`config.mk`:
```
export PLATFORM = ihp-sg13g2
export DESIGN_NAME = operand_loader
export DESIGN_NICKNAME = d
export VERILOG_FILES = /design/src/rtl/ecc_mul_pkg.sv /design/src/rtl/operand_loader.sv
export SDC_FILE = /design/constraint.sdc
export NUM_CORES = 1
export LEC_CHECK = 0
export ABC_AREA = 1
export BUFFER_PORTS_ARGS = -buffer_cell sg13g2_buf_2
export CORE_MARGIN = 20
export CORE_UTILIZATION = 45
export DETAILED_ROUTE_END_ITERATION = 8
export GPL_TIMING_DRIVEN = 0
export PLACE_DENSITY = 0.75
export SYNTH_ARGS = -nofsm -noshare
export SYNTH_HDL_FRONTEND = slang
export SYNTH_SLANG_ARGS = --single-unit
```
`constraint.sdc`:
```
create_clock -name clk -period 1.2 [get_ports clk]
set_input_delay 0.24 -clock clk [delete_from_list [all_inputs] [get_ports clk]]
set_output_delay 0.24 -clock clk [all_outputs]
set_load 0.02 [all_outputs]
```
`src/rtl/ecc_mul_pkg.sv`:
```
// rtl/ecc_mul_pkg.sv - shared constants and loader FSM encoding for the ECC multiplier
package ecc_mul_pkg;

   localparam int ECC_W      = 17;
   localparam int ECC_NWORDS = 14;
   localparam int ECC_OPW    = ECC_W * ECC_NWORDS;

   typedef enum logic [1:0] {
      LOAD_A = 2'd0,
      LOAD_B = 2'd1,
      START  = 2'd2,
      WAIT   = 2'd3
   } loader_state_t;

endpackage

```
`src/rtl/operand_loader.sv`:
```
// rtl/operand_loader.sv - streams 14+14 operand words into the multiplier shift registers (optional OPERAND_LOADER_PARITY_EN)
module operand_loader
   import ecc_mul_pkg::*;
#(
   parameter int W      = ECC_W,
   parameter int NWORDS = ECC_NWORDS
) (
   input  logic         clk,
   input  logic         rst,
   input  logic         in_valid,
   output logic         in_ready,
   input  logic [W-1:0] in_data,
`ifdef OPERAND_LOADER_PARITY_EN
   input  logic         in_par,
   output logic         par_err,
   output logic         frame_drop,
`endif
   output logic [W-1:0] shift_data,
   output logic         sel_a,
   output logic         sel_b,
   output logic         mul_start,
   input  logic         mul_done,
   output logic         busy
);

   localparam int CW = $clog2(NWORDS);

   loader_state_t state;
   logic [CW-1:0] cnt;
   logic          beat;
   logic          last_word;
   logic          bad_word;

`ifdef OPERAND_LOADER_PARITY_EN
   // frame_err remembers a bad beat anywhere in the current A+B frame;
   // drop_pend delays the drop pulse so it lines up with where mul_start would be
   logic frame_err;
   logic drop_pend;
   assign bad_word = ^{in_data, in_par};
`else
   assign bad_word = 1'b0;
`endif

   assign in_ready  = (state == LOAD_A) || (state == LOAD_B);
   assign busy      = (state == START) || (state == WAIT);
   assign beat      = in_valid && in_ready;
   assign last_word = (cnt == CW'(NWORDS - 1));

   // Loader FSM: word counting, shift-enable generation and multiply handshake
   always_ff @(posedge clk) begin
      if (rst) begin
         state      <= LOAD_A;
         cnt        <= '0;
         shift_data <= '0;
         sel_a      <= 1'b0;
         sel_b      <= 1'b0;
         mul_start  <= 1'b0;
`ifdef OPERAND_LOADER_PARITY_EN
         par_err    <= 1'b0;
         frame_err  <= 1'b0;
         drop_pend  <= 1'b0;
         frame_drop <= 1'b0;
`endif
      end else begin
         sel_a     <= 1'b0;
         sel_b     <= 1'b0;
         mul_start <= 1'b0;
`ifdef OPERAND_LOADER_PARITY_EN
         frame_drop <= drop_pend;
         drop_pend  <= 1'b0;
         if (beat && bad_word) begin
            par_err   <= 1'b1;
            frame_err <= 1'b1;
         end
`endif
         case (state)
            LOAD_A: begin
               if (beat) begin
                  shift_data <= in_data;
                  sel_a      <= 1'b1;
                  if (last_word) begin
                     cnt   <= '0;
                     state <= LOAD_B;
                  end else begin
                     cnt <= cnt + 1'b1;
                  end
               end
            end
            LOAD_B: begin
               if (beat) begin
                  shift_data <= in_data;
                  sel_b      <= 1'b1;
                  if (last_word) begin
                     cnt <= '0;
`ifdef OPERAND_LOADER_PARITY_EN
                     if (frame_err || bad_word) begin
                        // corrupted frame: keep framing, skip the multiply
                        state     <= LOAD_A;
                        drop_pend <= 1'b1;
                        frame_err <= 1'b0;
                     end else begin
                        state <= START;
                     end
`else
                     state <= START;
`endif
                  end else begin
                     cnt <= cnt + 1'b1;
                  end
               end
            end
            START: begin
               mul_start <= 1'b1;
               state     <= WAIT;
            end
            WAIT: begin
               if (mul_done) begin
                  state <= LOAD_A;
               end
            end
            default: begin
               state <= LOAD_A;
            end
         endcase
      end
   end

endmodule

```
# ---- Word level (Yosys, flattened, before mapping)
# Index checks and enable logic that the tools add are counted.
dict set report totals {
  in_bits 21
  output_inout_bits 22
  regBits 26
}
dict set report classes {
  n_addsub 1
  bitwise_logic 2
  muxes 9
  reduce_logical 9
  eq_ne 9
}
# op count
set ops {}
lappend ops {{$mux 2} 5}
lappend ops {{$ne 2x2->1 const B} 5}
lappend ops {{$pmux 2 s4} 1}
lappend ops {{$reduce_or 2->1} 3}
lappend ops {{$reduce_and 5->1} 1}
lappend ops {{$add 4x1->4 const B} 1}
lappend ops {{$eq 2x2->1 const B} 2}
lappend ops {{$eq 4x4->1 const B} 1}
lappend ops {{$mux 4} 1}
lappend ops {{$eq 2x1->1 const B} 1}
lappend ops {{$logic_not 2->1} 1}
lappend ops {{$logic_or 1x1->1} 2}
lappend ops {{$mux 1} 2}
lappend ops {{$not 1->1} 2}
lappend ops {{$reduce_and 2->1} 1}
lappend ops {{$logic_and 1x1->1} 1}

# ---- Depth between registers and ports, before layout
# Gate-level depths: netlist (run 1).
dict set report depth {
  depth_word 5
  ltp_mapped 6
  ltp_nobuf 6
}

# ---- Least setup slack after synthesis (run 1)
# No wires, ideal clock.
dict set report synth_timing {
  path_type {flip-flop to flip-flop}
  start {reg state[1]}
  end {reg shift_data[10]}
  path_buffers 2
  arrival_ns 0.658
  slack_ns 0.419
  required_ns 1.077
  setup_ns 0.123
  stages_incl_launch_ff 5
  path_cell_list {dfrbpq_1 nor2_2 buf_4 buf_2 a21oi_1}
}
dict set report synth_via {
  elab_chain_len 4
  elab_cells_between_ends 6
  cone_classes {eq/ne: 1; reduce/logical: 5}
}
# element line
set synth_lines {}
lappend synth_lines {{start, declared} operand_loader.sv:28} ;# loader_state_t state;
lappend synth_lines {{start signal, assigned} operand_loader.sv:52} ;# state <= LOAD_A;
lappend synth_lines {{start signal, assigned} operand_loader.sv:83} ;# state <= LOAD_B;
lappend synth_lines {{start signal, assigned} operand_loader.sv:105} ;# state <= START;
lappend synth_lines {{$eq 2x1->1 / $logic_not 2->1 (equally long branches)} {operand_loader.sv:44, operand_loader.sv:76}}
lappend synth_lines {{$logic_or 1x1->1} operand_loader.sv:44} ;# assign in_ready = (state == LOAD_A) || (state == LOAD_B);
lappend synth_lines {{$logic_and 1x1->1} operand_loader.sv:46} ;# assign beat = in_valid && in_ready;
lappend synth_lines {{$reduce_and 2->1 (no source line) *} -}
lappend synth_lines {{end signal, assigned} operand_loader.sv:79} ;# shift_data <= in_data;
lappend synth_lines {{end signal, assigned} operand_loader.sv:91} ;# shift_data <= in_data;
lappend synth_lines {{end, declared} operand_loader.sv:18} ;# output logic [W-1:0] shift_data,
# Mark *: on every way between the ends. The rest lies on a longest branch, timed or not.
# A chain may end at the register's enable or synchronous reset.

# ---- Final worst setup path (run 1)
dict set report layout_timing {
  start {reg state[1]}
  end {reg shift_data[11]}
}
# Same word-level chain as after synthesis.

==> results.json, run 1 <==
{
  "core_um2": 4318,
  "clk_pin_slew_ps": 70,
  "ys_warn_count": 1,
  "cts_buffers": 5,
  "via_count": 976,
  "cts_tree": "done",
  "postCtsSetupBuffers": 0,
  "rows": 17,
  "setup_viol": 0,
  "drv_slew": 0,
  "routabilityCongestion": 0.5708,
  "hold_start": "rst",
  "fanout_violations": 0,
  "grt.overflow.total": 0,
  "clk_latency_ps": 200,
  "dieArea_um2": 11540,
  "antenna_found_initial": 0,
  "grt_pass1_wl_um": 6681,
  "p_leak_nw": 110.1,
  "wl_metal2_um": 2502,
  "hold_path_end": "mul_start",
  "fin_nets": 222,
  "fin_crit_ps": 1054,
  "rsz0062_at_grt": "false",
  "cp-start-kind": "register",
  "yosysSeqAreaShare": 0.6229,
  "syn_area_um2": 2045,
  "cpMostUsedCell": "buf_2",
  "wl_metal3_um": 1706,
  "wire_per_inst_um": 21.16,
  "io_pins": 43,
  "crit_chain": "nor2_2 -> buf_4 -> buf_2 -> buf_2 -> buf_2 -> a21oi_1",
  "cp.required_ps": 1290,
  "cp_top_family": "buffers and inverters",
  "place_area_um2": 2651,
  "r2r_slack_ps": 150,
  "layout_common_cells": "buf_2 (52), dfrbpq_1 (26), tiehi (26)",
  "stdcell_area_um2": 2711,
  "tap_cells": 0,
  "max_stage_delay_ps": 260,
  "slowest_stage": "dfrbpq_1",
  "r2r_start": "state[1]",
  "powerDensity_nw_per_um2": 605.7,
  "drc": 0,
  "drv_cap": 0,
  "vias_per_cell": 4.856,
  "crit_buf_inv": 4,
  "dieWidth_um": 107.4,
  "wl_um": 4253,
  "path_max_fanout": 8,
  "hold_violations": 0,
  "clockRootBuffer": "buf_2",
  "grt_usage": 0.05505,
  "ff2ff_path_depth": 6,
  "cp_data_arrival_time_ps": 1140,
  "worstSetupEndpointType": "register",
  "criticalPathCategory": "register to register",
  "drtPass1Iterations": 4,
  "slew_headroom": 0.9320,
  "htreeDepth": 2,
  "ant_nets": 0,
  "fin_worst_skew_ps": 3.240,
  "grt_max_degree": 9,
  "dp_hpwl_um": 3451,
  "syn_inst": 121,
  "whs_path_depth": 2,
  "synth.distinct_cells": 18,
  "status": "finished clean",
  "drive_above_1_share": 0.2736,
  "cts_hold_buf": 0,
  "numPortBuffers": 42,
  "dp_slack_ps": -47.96,
  "fin_ws_ps": 145.6,
  "die_y_um": 107.4,
  "drtIter0Drc": 71,
  "max_freq_mhz": 948.4,
  "wl_metal4_um": 43,
  "synth_seq_cells": 26,
  "max-vdd-ir-drop_mv": 6.802,
  "final_common_cell": "buf_2",
  "clockBufferDepth": 2,
  "period_share": 0.8787,
  "grt_pass1_vias": 1023,
  "n_antenna_cell": 0,
  "tns_ps": 0,
  "initial_core_util": 0.4735,
  "area_growth_pct": 32.56,
  "reg2reg_to": "shift_data[11]",
  "tightest_slew_ps": 170.5,
  "synth_area_per_cell_um2": 16.90,
  "hp-class": "primary input to register",
  "cts_sinks": 26
}
metal layers:
metal,up-vias,share of wire,GRT usage
Metal4,0,0.010,0
Metal3,18,0.40,0.07707
Metal5,-,0,0
Metal1,539,-,-
Metal2,419,0.59,0.1530
worst register-to-register path, stage delays in order (launching register included):
cell and delay, ps:
dfrbpq_1 260, nor2_2 120, buf_4 120, buf_2 120, buf_2 110, buf_2 130
a21oi_1 80
report_power, final:
group	switching [mW]	internal, mW
Sequential	0.0161	1.21
Combinational	0.0918	0.0625
Clock	0.172	0.0888
Total	0.280	1.36
worst max-delay path by stage:
stage / from / end / slack [ps] / cells past startpoint
finish: state[1] / shift_data[11] / 150 / 6
global route: state[1] / shift_data[11] / 70 / 6
CTS: state[1] / shift_data[11] / 70 / 6
detailed placement: in_valid / shift_data[11] / -50 / 8
global placement: in_valid / shift_data[10] / 300 / 6
floorplan: state[1] / shift_data[10] / 420 / 4
Yosys cell counts:
cell type	count	area share
xor2_1	1	0.0071
nor2b_1	2	0.0089
tiehi	1	0.0035
buf_1	2	0.0071
nor3_1	4	0.018
buf_4	1	0.0071
a21oi_1	20	0.089
nor2_1	3	0.011
nand3_1	3	0.013
inv_2	1	0.0035
dfrbpq_1	26	0.62
inv_1	23	0.061
xnor2_1	1	0.0071
nor2_2	1	0.0053
a21o_1	1	0.0062
nand2_1	9	0.032
buf_2	3	0.013
o21ai_1	19	0.084
state kept, by name, indices dropped and copies added, names as in the netlist:
signal / cells
cnt: 4
mul_start: 1
sel_a: 1
sel_b: 1
shift_data: 17
state: 2
metrics by stage:
stage / util / total power, mW / hold slack, ps / instances
after detailed placement: 0.6139 / 1.403 / 294.4 / 194
after CTS: 0.6273 / 1.653 / 172.2 / 201
after floorplan: - / 1.327 / 268.8 / 146
after global routing: 0.6277 / 1.698 / 163.7 / 201
final: 0.6277 / 1.642 / 190.0 / 201
after global placement: 0.6038 / 1.391 / 285.7 / 188
area by class of cell:
cell class / instances / area (µm²)
fill: 246 / 1608
buffer: 6 / 56.25
clock buffer: 5 / 45.36
clock inverter: 2 / 10.89
tie: 26 / 188.7
sequential: 26 / 1274
timing repair buffer: 48 / 428.2
inverter: 24 / 132.5
multi-input combinational: 64 / 575.2
cell families (layout without fill, tap and decap cells):
| group | count (synthesis) | in the layout | synth area share |
|---|---|---|---|
| buffers and inverters | 30 | 85 | 0.09228 |
| AOI/OAI and AO/OA | 40 | 40 | 0.1792 |
| other | 1 | 26 | 0.003549 |
| DFF | 26 | 26 | 0.6229 |
| and+or+nand+nor | 22 | 22 | 0.08784 |
| xor gates and xnor gates | 2 | 2 | 0.01420 |
repair_timing:
item | CTS | global route
gates cloned | 0 | 0
setup endpoints to repair | 1 | 3
gates resized for setup | 1 | 1
(Power assumes the default switching activity.)
==> run 2: changes to the inputs <==
--- a/config.mk
+++ b/config.mk
@@ -8,10 +8,10 @@
 export ABC_AREA = 1
 export BUFFER_PORTS_ARGS = -buffer_cell sg13g2_buf_2
 export CORE_MARGIN = 20
-export CORE_UTILIZATION = 45
+export CORE_UTILIZATION = 50
 export DETAILED_ROUTE_END_ITERATION = 8
 export GPL_TIMING_DRIVEN = 0
-export PLACE_DENSITY = 0.75
+export PLACE_DENSITY = 0.82
 export SYNTH_ARGS = -nofsm -noshare
 export SYNTH_HDL_FRONTEND = slang
 export SYNTH_SLANG_ARGS = --single-unit
==> run 2 against run 1 <==
- largest power group unchanged
- clock-buffer cell count unchanged
- setup slack worse by 26 ps
- sequential share of layout area is the same
- combinational power is essentially flat
==> results.json, run 2 (synthesis results as in run 1) <==
{
  "cp_data_arrival_time_ps": 1170,
  "wire_per_inst_um": 21.01,
  "via_count": 991,
  "clk_latency_ps": 200,
  "postCtsSetupBuffers": 0,
  "powerDensity_nw_per_um2": 606.0,
  "cp-start-kind": "register",
  "die_y_um": 104.0,
  "fin_worst_skew_ps": 5.472,
  "fin_nets": 222,
  "cts_buffers": 5,
  "wl_um": 4224,
  "p_leak_nw": 82.38,
  "initial_core_util": 0.5336,
  "max-vdd-ir-drop_mv": 5.579,
  "drtPass1Iterations": 4,
  "grt_usage": 0.05849,
  "hold_start": "rst",
  "seqPwrFrac": 0.747,
  "dieWidth_um": 104.0,
  "drtIter0Drc": 107,
  "combPwrFrac": 0.094,
  "rsz0062_at_grt": "false",
  "grt_pass1_wl_um": 6760,
  "wl_metal2_um": 2473,
  "cts_hold_buf": 0,
  "status": "finished clean",
  "drc": 0,
  "tightest_slew_ps": 175.5,
  "period_share": 0.9006,
  "cts_sinks": 26,
  "swShare": 0.1709,
  "fanout_violations": 0,
  "hold_violations": 0,
  "clk_pin_slew_ps": 80,
  "clockRootBuffer": "buf_2",
  "rows": 16,
  "grt.overflow.total": 0,
  "antenna_found_initial": 0,
  "worstSetupEndpointType": "register",
  "drive_above_1_share": 0.2736,
  "max_freq_mhz": 925.3,
  "n_antenna_cell": 0,
  "grt_max_degree": 9,
  "clockPowerShare": 0.159,
  "path_max_fanout": 8,
  "intPower_mw": 1.362,
  "drv_slew": 0,
  "cts_tree": "done",
  "numPortBuffers": 42,
  "htreeDepth": 2,
  "grt_pass1_vias": 1068,
  "drv_cap": 0,
  "tap_cells": 0,
  "dp_hpwl_um": 3434,
  "final_common_cell": "buf_2",
  "final-instance-count-excl-fill": 201,
  "reg_top3": "shift_data: 17 flops, cnt: 4 flops, state: 2 flops",
  "crit_start": "state[1]",
  "criticalPathCategory": "register to register",
  "largest_register_ff_count": 17,
  "tns_ps": 0,
  "dp_cells": 194,
  "io_pins": 43,
  "routabilityCongestion": 0.5520,
  "r2r_start": "state[1]",
  "setup_viol": 0,
  "wl_metal3_um": 1695,
  "fin_crit_ps": 1081,
  "layout_common_cells": "buf_2 (52), dfrbpq_1 (26), tiehi (26)",
  "top_register": "shift_data",
  "dieArea_um2": 10810,
  "vias_per_cell": 4.930,
  "core_um2": 3832,
  "wl_metal4_um": 51,
  "p_sw_uw": 280.8,
  "p_total_mw": 1.643,
  "clockBufferDepth": 2,
  "slew_headroom": 0.9300,
  "hp-class": "primary input to register",
  "ant_nets": 0,
  "cp.required_ps": 1290,
  "area_growth_pct": 32.56
}
## run 2: cell counts in the layout (fill, tap and decap cells not counted)
No cell type changed its count.
## run 2: final timing paths
| path | endpoint | slack (ps) | depth (start not counted) |
|---|---|---|---|
| max reg2reg | shift_data[13] | 120 | 6 |
| max | shift_data[13] | 120 | 6 |
| min | sel_a | 190 | 2 |
| min reg2reg | cnt[2] | 330 | 2 |
## run 2: metal layers
layer   up-vias  GRT usage  share of wire
Metal4        2          0          0.012
Metal2      434     0.1585           0.59
Metal3       17    0.08544           0.40
Metal1      538          -              -
Metal5        -          0        0.00095
## run 2: power groups by stage
| stage | registers, mW | clock network [mW] | logic [mW] |
|---|---|---|---|
| after floorplan | 1.27 | 0 | 0.0569 |
| after global placement | 1.25 | 0 | 0.143 |
| after detailed placement | 1.25 | 0 | 0.152 |
| after CTS | 1.23 | 0.275 | 0.153 |
| after global routing | 1.23 | 0.302 | 0.171 |
| final | 1.23 | 0.262 | 0.154 |
## run 2: critical path, cell delays in order, from the launching register on
cell and delay (ps):
dfrbpq_1 260, nor2_2 130, buf_4 130, buf_2 130, buf_2 110, buf_2 130, a21oi_1 80
## run 2: through the flow
stage,utilization,area (µm²),hold WS (ps),worst slack [ps]
finish,0.7074,2711,188.7,119.3
CTS,0.7069,2709,173.4,71.43
detailed placement,0.6918,2651,305.2,-56.01
global placement,0.6804,2607,284.6,308.0
global route,0.7074,2711,161.0,45.74
floorplan,-,2226,268.8,419.0
## run 2: cell type report
| class | instances | area [µm²] |
|---|---|---|
| inverter | 24 | 132.5 |
| tie | 26 | 188.7 |
| clock inverter | 2 | 10.89 |
| timing repair buffer | 48 | 428.2 |
| multi-input combinational | 64 | 575.2 |
| clock buffer | 5 | 45.36 |
| sequential | 26 | 1274 |
| fill | 195 | 1121 |
| buffer | 6 | 56.25 |
## run 2: what timing repair did
item,4_1_cts,5_1_grt
pin swaps,0,0
cloned,0,0
hold endpoints to repair,0,0
gates resized for setup,1,1
endpoints found under the setup margin,3,8
==> run 3: changes to the inputs <==
--- a/config.mk
+++ b/config.mk
@@ -8,10 +8,11 @@
 export ABC_AREA = 1
 export BUFFER_PORTS_ARGS = -buffer_cell sg13g2_buf_2
 export CORE_MARGIN = 20
-export CORE_UTILIZATION = 50
+export CORE_UTILIZATION = 40
+export CTS_BUF_LIST = sg13g2_buf_2 sg13g2_buf_4 sg13g2_buf_8
 export DETAILED_ROUTE_END_ITERATION = 8
 export GPL_TIMING_DRIVEN = 0
-export PLACE_DENSITY = 0.82
+export PLACE_DENSITY = 0.68
 export SYNTH_ARGS = -nofsm -noshare
 export SYNTH_HDL_FRONTEND = slang
 export SYNTH_SLANG_ARGS = --single-unit
==> run 3 against run 2 <==
- final cell count did not move
- clock skew decreased by 4.1 ps
- sequential power about the same
- total power is 5.1% higher
- flip-flop and latch count unchanged
- first-iteration DRC count decreased by 60%
==> results.json, run 3 (synthesis results as in run 1) <==
{
  "status": "finished clean",
  "initial_core_util": 0.4230,
  "drv_cap": 0,
  "period_share": 0.8765,
  "grt.overflow.total": 0,
  "criticalPathCategory": "register to register",
  "dieArea_um2": 12430,
  "final_common_cell": "buf_2",
  "antenna_found_initial": 0,
  "cp_data_arrival_time_ps": 1130,
  "slew_headroom": 0.9321,
  "drive_above_1_share": 0.2736,
  "numPortBuffers": 42,
  "drtPass1Iterations": 4,
  "wl_um": 4128,
  "crit_start": "state[1]",
  "drv_slew": 0,
  "core_um2": 4834,
  "p_leak_nw": 144.9,
  "n_antenna_cell": 0,
  "clk_latency_ps": 190,
  "area_growth_pct": 33.90,
  "ant_nets": 0,
  "r2r_start": "state[1]",
  "hp-class": "primary input to register",
  "wl_metal4_um": 44,
  "grt_pass1_vias": 1040,
  "postCtsSetupBuffers": 0,
  "rsz0062_at_grt": "false",
  "clockBufferDepth": 2,
  "wire_per_inst_um": 20.54,
  "whs_path_depth": 2,
  "die_y_um": 111.5,
  "drc": 0,
  "clk_pin_slew_ps": 50,
  "reg_top3": "shift_data: 17 flops, cnt: 4 flops, state: 2 flops",
  "max_freq_mhz": 950.7,
  "grt_usage": 0.05091,
  "clockRootBuffer": "buf_4",
  "wl_metal3_um": 1814,
  "htreeDepth": 2,
  "hold_path_end": "sel_b",
  "final_util": 0.5664,
  "tap_cells": 0,
  "rows": 18,
  "cts_buffers": 5,
  "top_register": "shift_data",
  "cp-start-kind": "register",
  "largest_register_ff_count": 17,
  "cp.required_ps": 1280,
  "dieWidth_um": 111.5,
  "p_total_mw": 1.726,
  "cts_tree": "done",
  "reg2reg_to": "shift_data[10]",
  "hold_violations": 0,
  "grt_pass1_wl_um": 6638,
  "cts_sinks": 26,
  "hold_start": "rst",
  "fin_nets": 222,
  "io_pins": 43,
  "setup_viol": 0,
  "drtIter0Drc": 43,
  "worstSetupEndpointType": "register",
  "grt_max_degree": 9,
  "r2r_slack_ps": 150,
  "fanout_violations": 0,
  "cts_hold_buf": 0,
  "via_count": 959,
  "ff2ff_path_depth": 6,
  "tightest_slew_ps": 170.3,
  "routabilityCongestion": 0.5349,
  "dp_hpwl_um": 3418,
  "layout_common_cells": "buf_2 (47), dfrbpq_1 (26), tiehi (26)",
  "wl_metal2_um": 2269,
  "fin_worst_skew_ps": 1.381,
  "max-vdd-ir-drop_mv": 5.928,
  "fin_crit_ps": 1052,
  "path_max_fanout": 8,
  "powerDensity_nw_per_um2": 630.3,
  "vias_per_cell": 4.771
}
[run 3: per-layer routing]
metal / part of all wire / vias to the layer above / global-route usage
Metal3: 0.44 / 12 / 0.07592
Metal4: 0.011 / 0 / 0
Metal1: - / 542 / -
Metal2: 0.55 / 405 / 0.1357
Metal5: 0 / - / 0
[run 3: how the worst max path moves through the flow]
stage                           to  slack, ps  cells past startpoint
CTS                 shift_data[10]          9                      6
floorplan           shift_data[10]        420                      4
finish              shift_data[10]        150                      6
global route        shift_data[10]         70                      6
detailed placement  shift_data[10]        -50                      8
global placement     shift_data[8]        290                      6
[run 3: metrics by stage]
stage | setup slack [ps] | instances | setup TNS [ps] | instance area [µm²] | hold WS, ps
after floorplan | 419.0 | 146 | 0 | 2226 | 268.8
after global placement | 290.2 | 188 | 0 | 2607 | 286.7
after detailed placement | -53.22 | 194 | -368.2 | 2651 | 290.7
after CTS | 9.301 | 201 | 0 | 2734 | 191.8
after global routing | 65.07 | 201 | 0 | 2738 | 191.0
final | 148.2 | 201 | 0 | 2738 | 203.3
[run 3: layout make-up]
class,count,area (µm²)
fillers,268,2096
repair buffers,48,428.2
multi-input cells,64,575.2
clock buffers,5,72.58
plain buffers,6,56.25
clock inverters,2,10.89
flip-flops and latches,26,1274
tie cells,26,188.7
inverters,24,132.5
[run 3: where the power goes]
| part | total, mW | switching (mW) | internal [mW] |
|---|---|---|---|
| Clock | 0.339 | 0.180 | 0.159 |
| Sequential | 1.24 | 0.0167 | 1.22 |
| Combinational | 0.152 | 0.0892 | 0.0624 |
| Total | 1.73 | 0.285 | 1.44 |
[run 3: timing repair]
action	CTS	global route
gates resized for setup	0	2
setup endpoints to repair	0	8
endpoints found under the hold margin	0	0
[run 3: worst max-delay path, cell delays in order, from the launching register on]
cell and delay (ps):
dfrbpq_1 240, nor2_2 120, buf_4 120, buf_2 120, buf_2 120, buf_2 130
a21oi_1 80
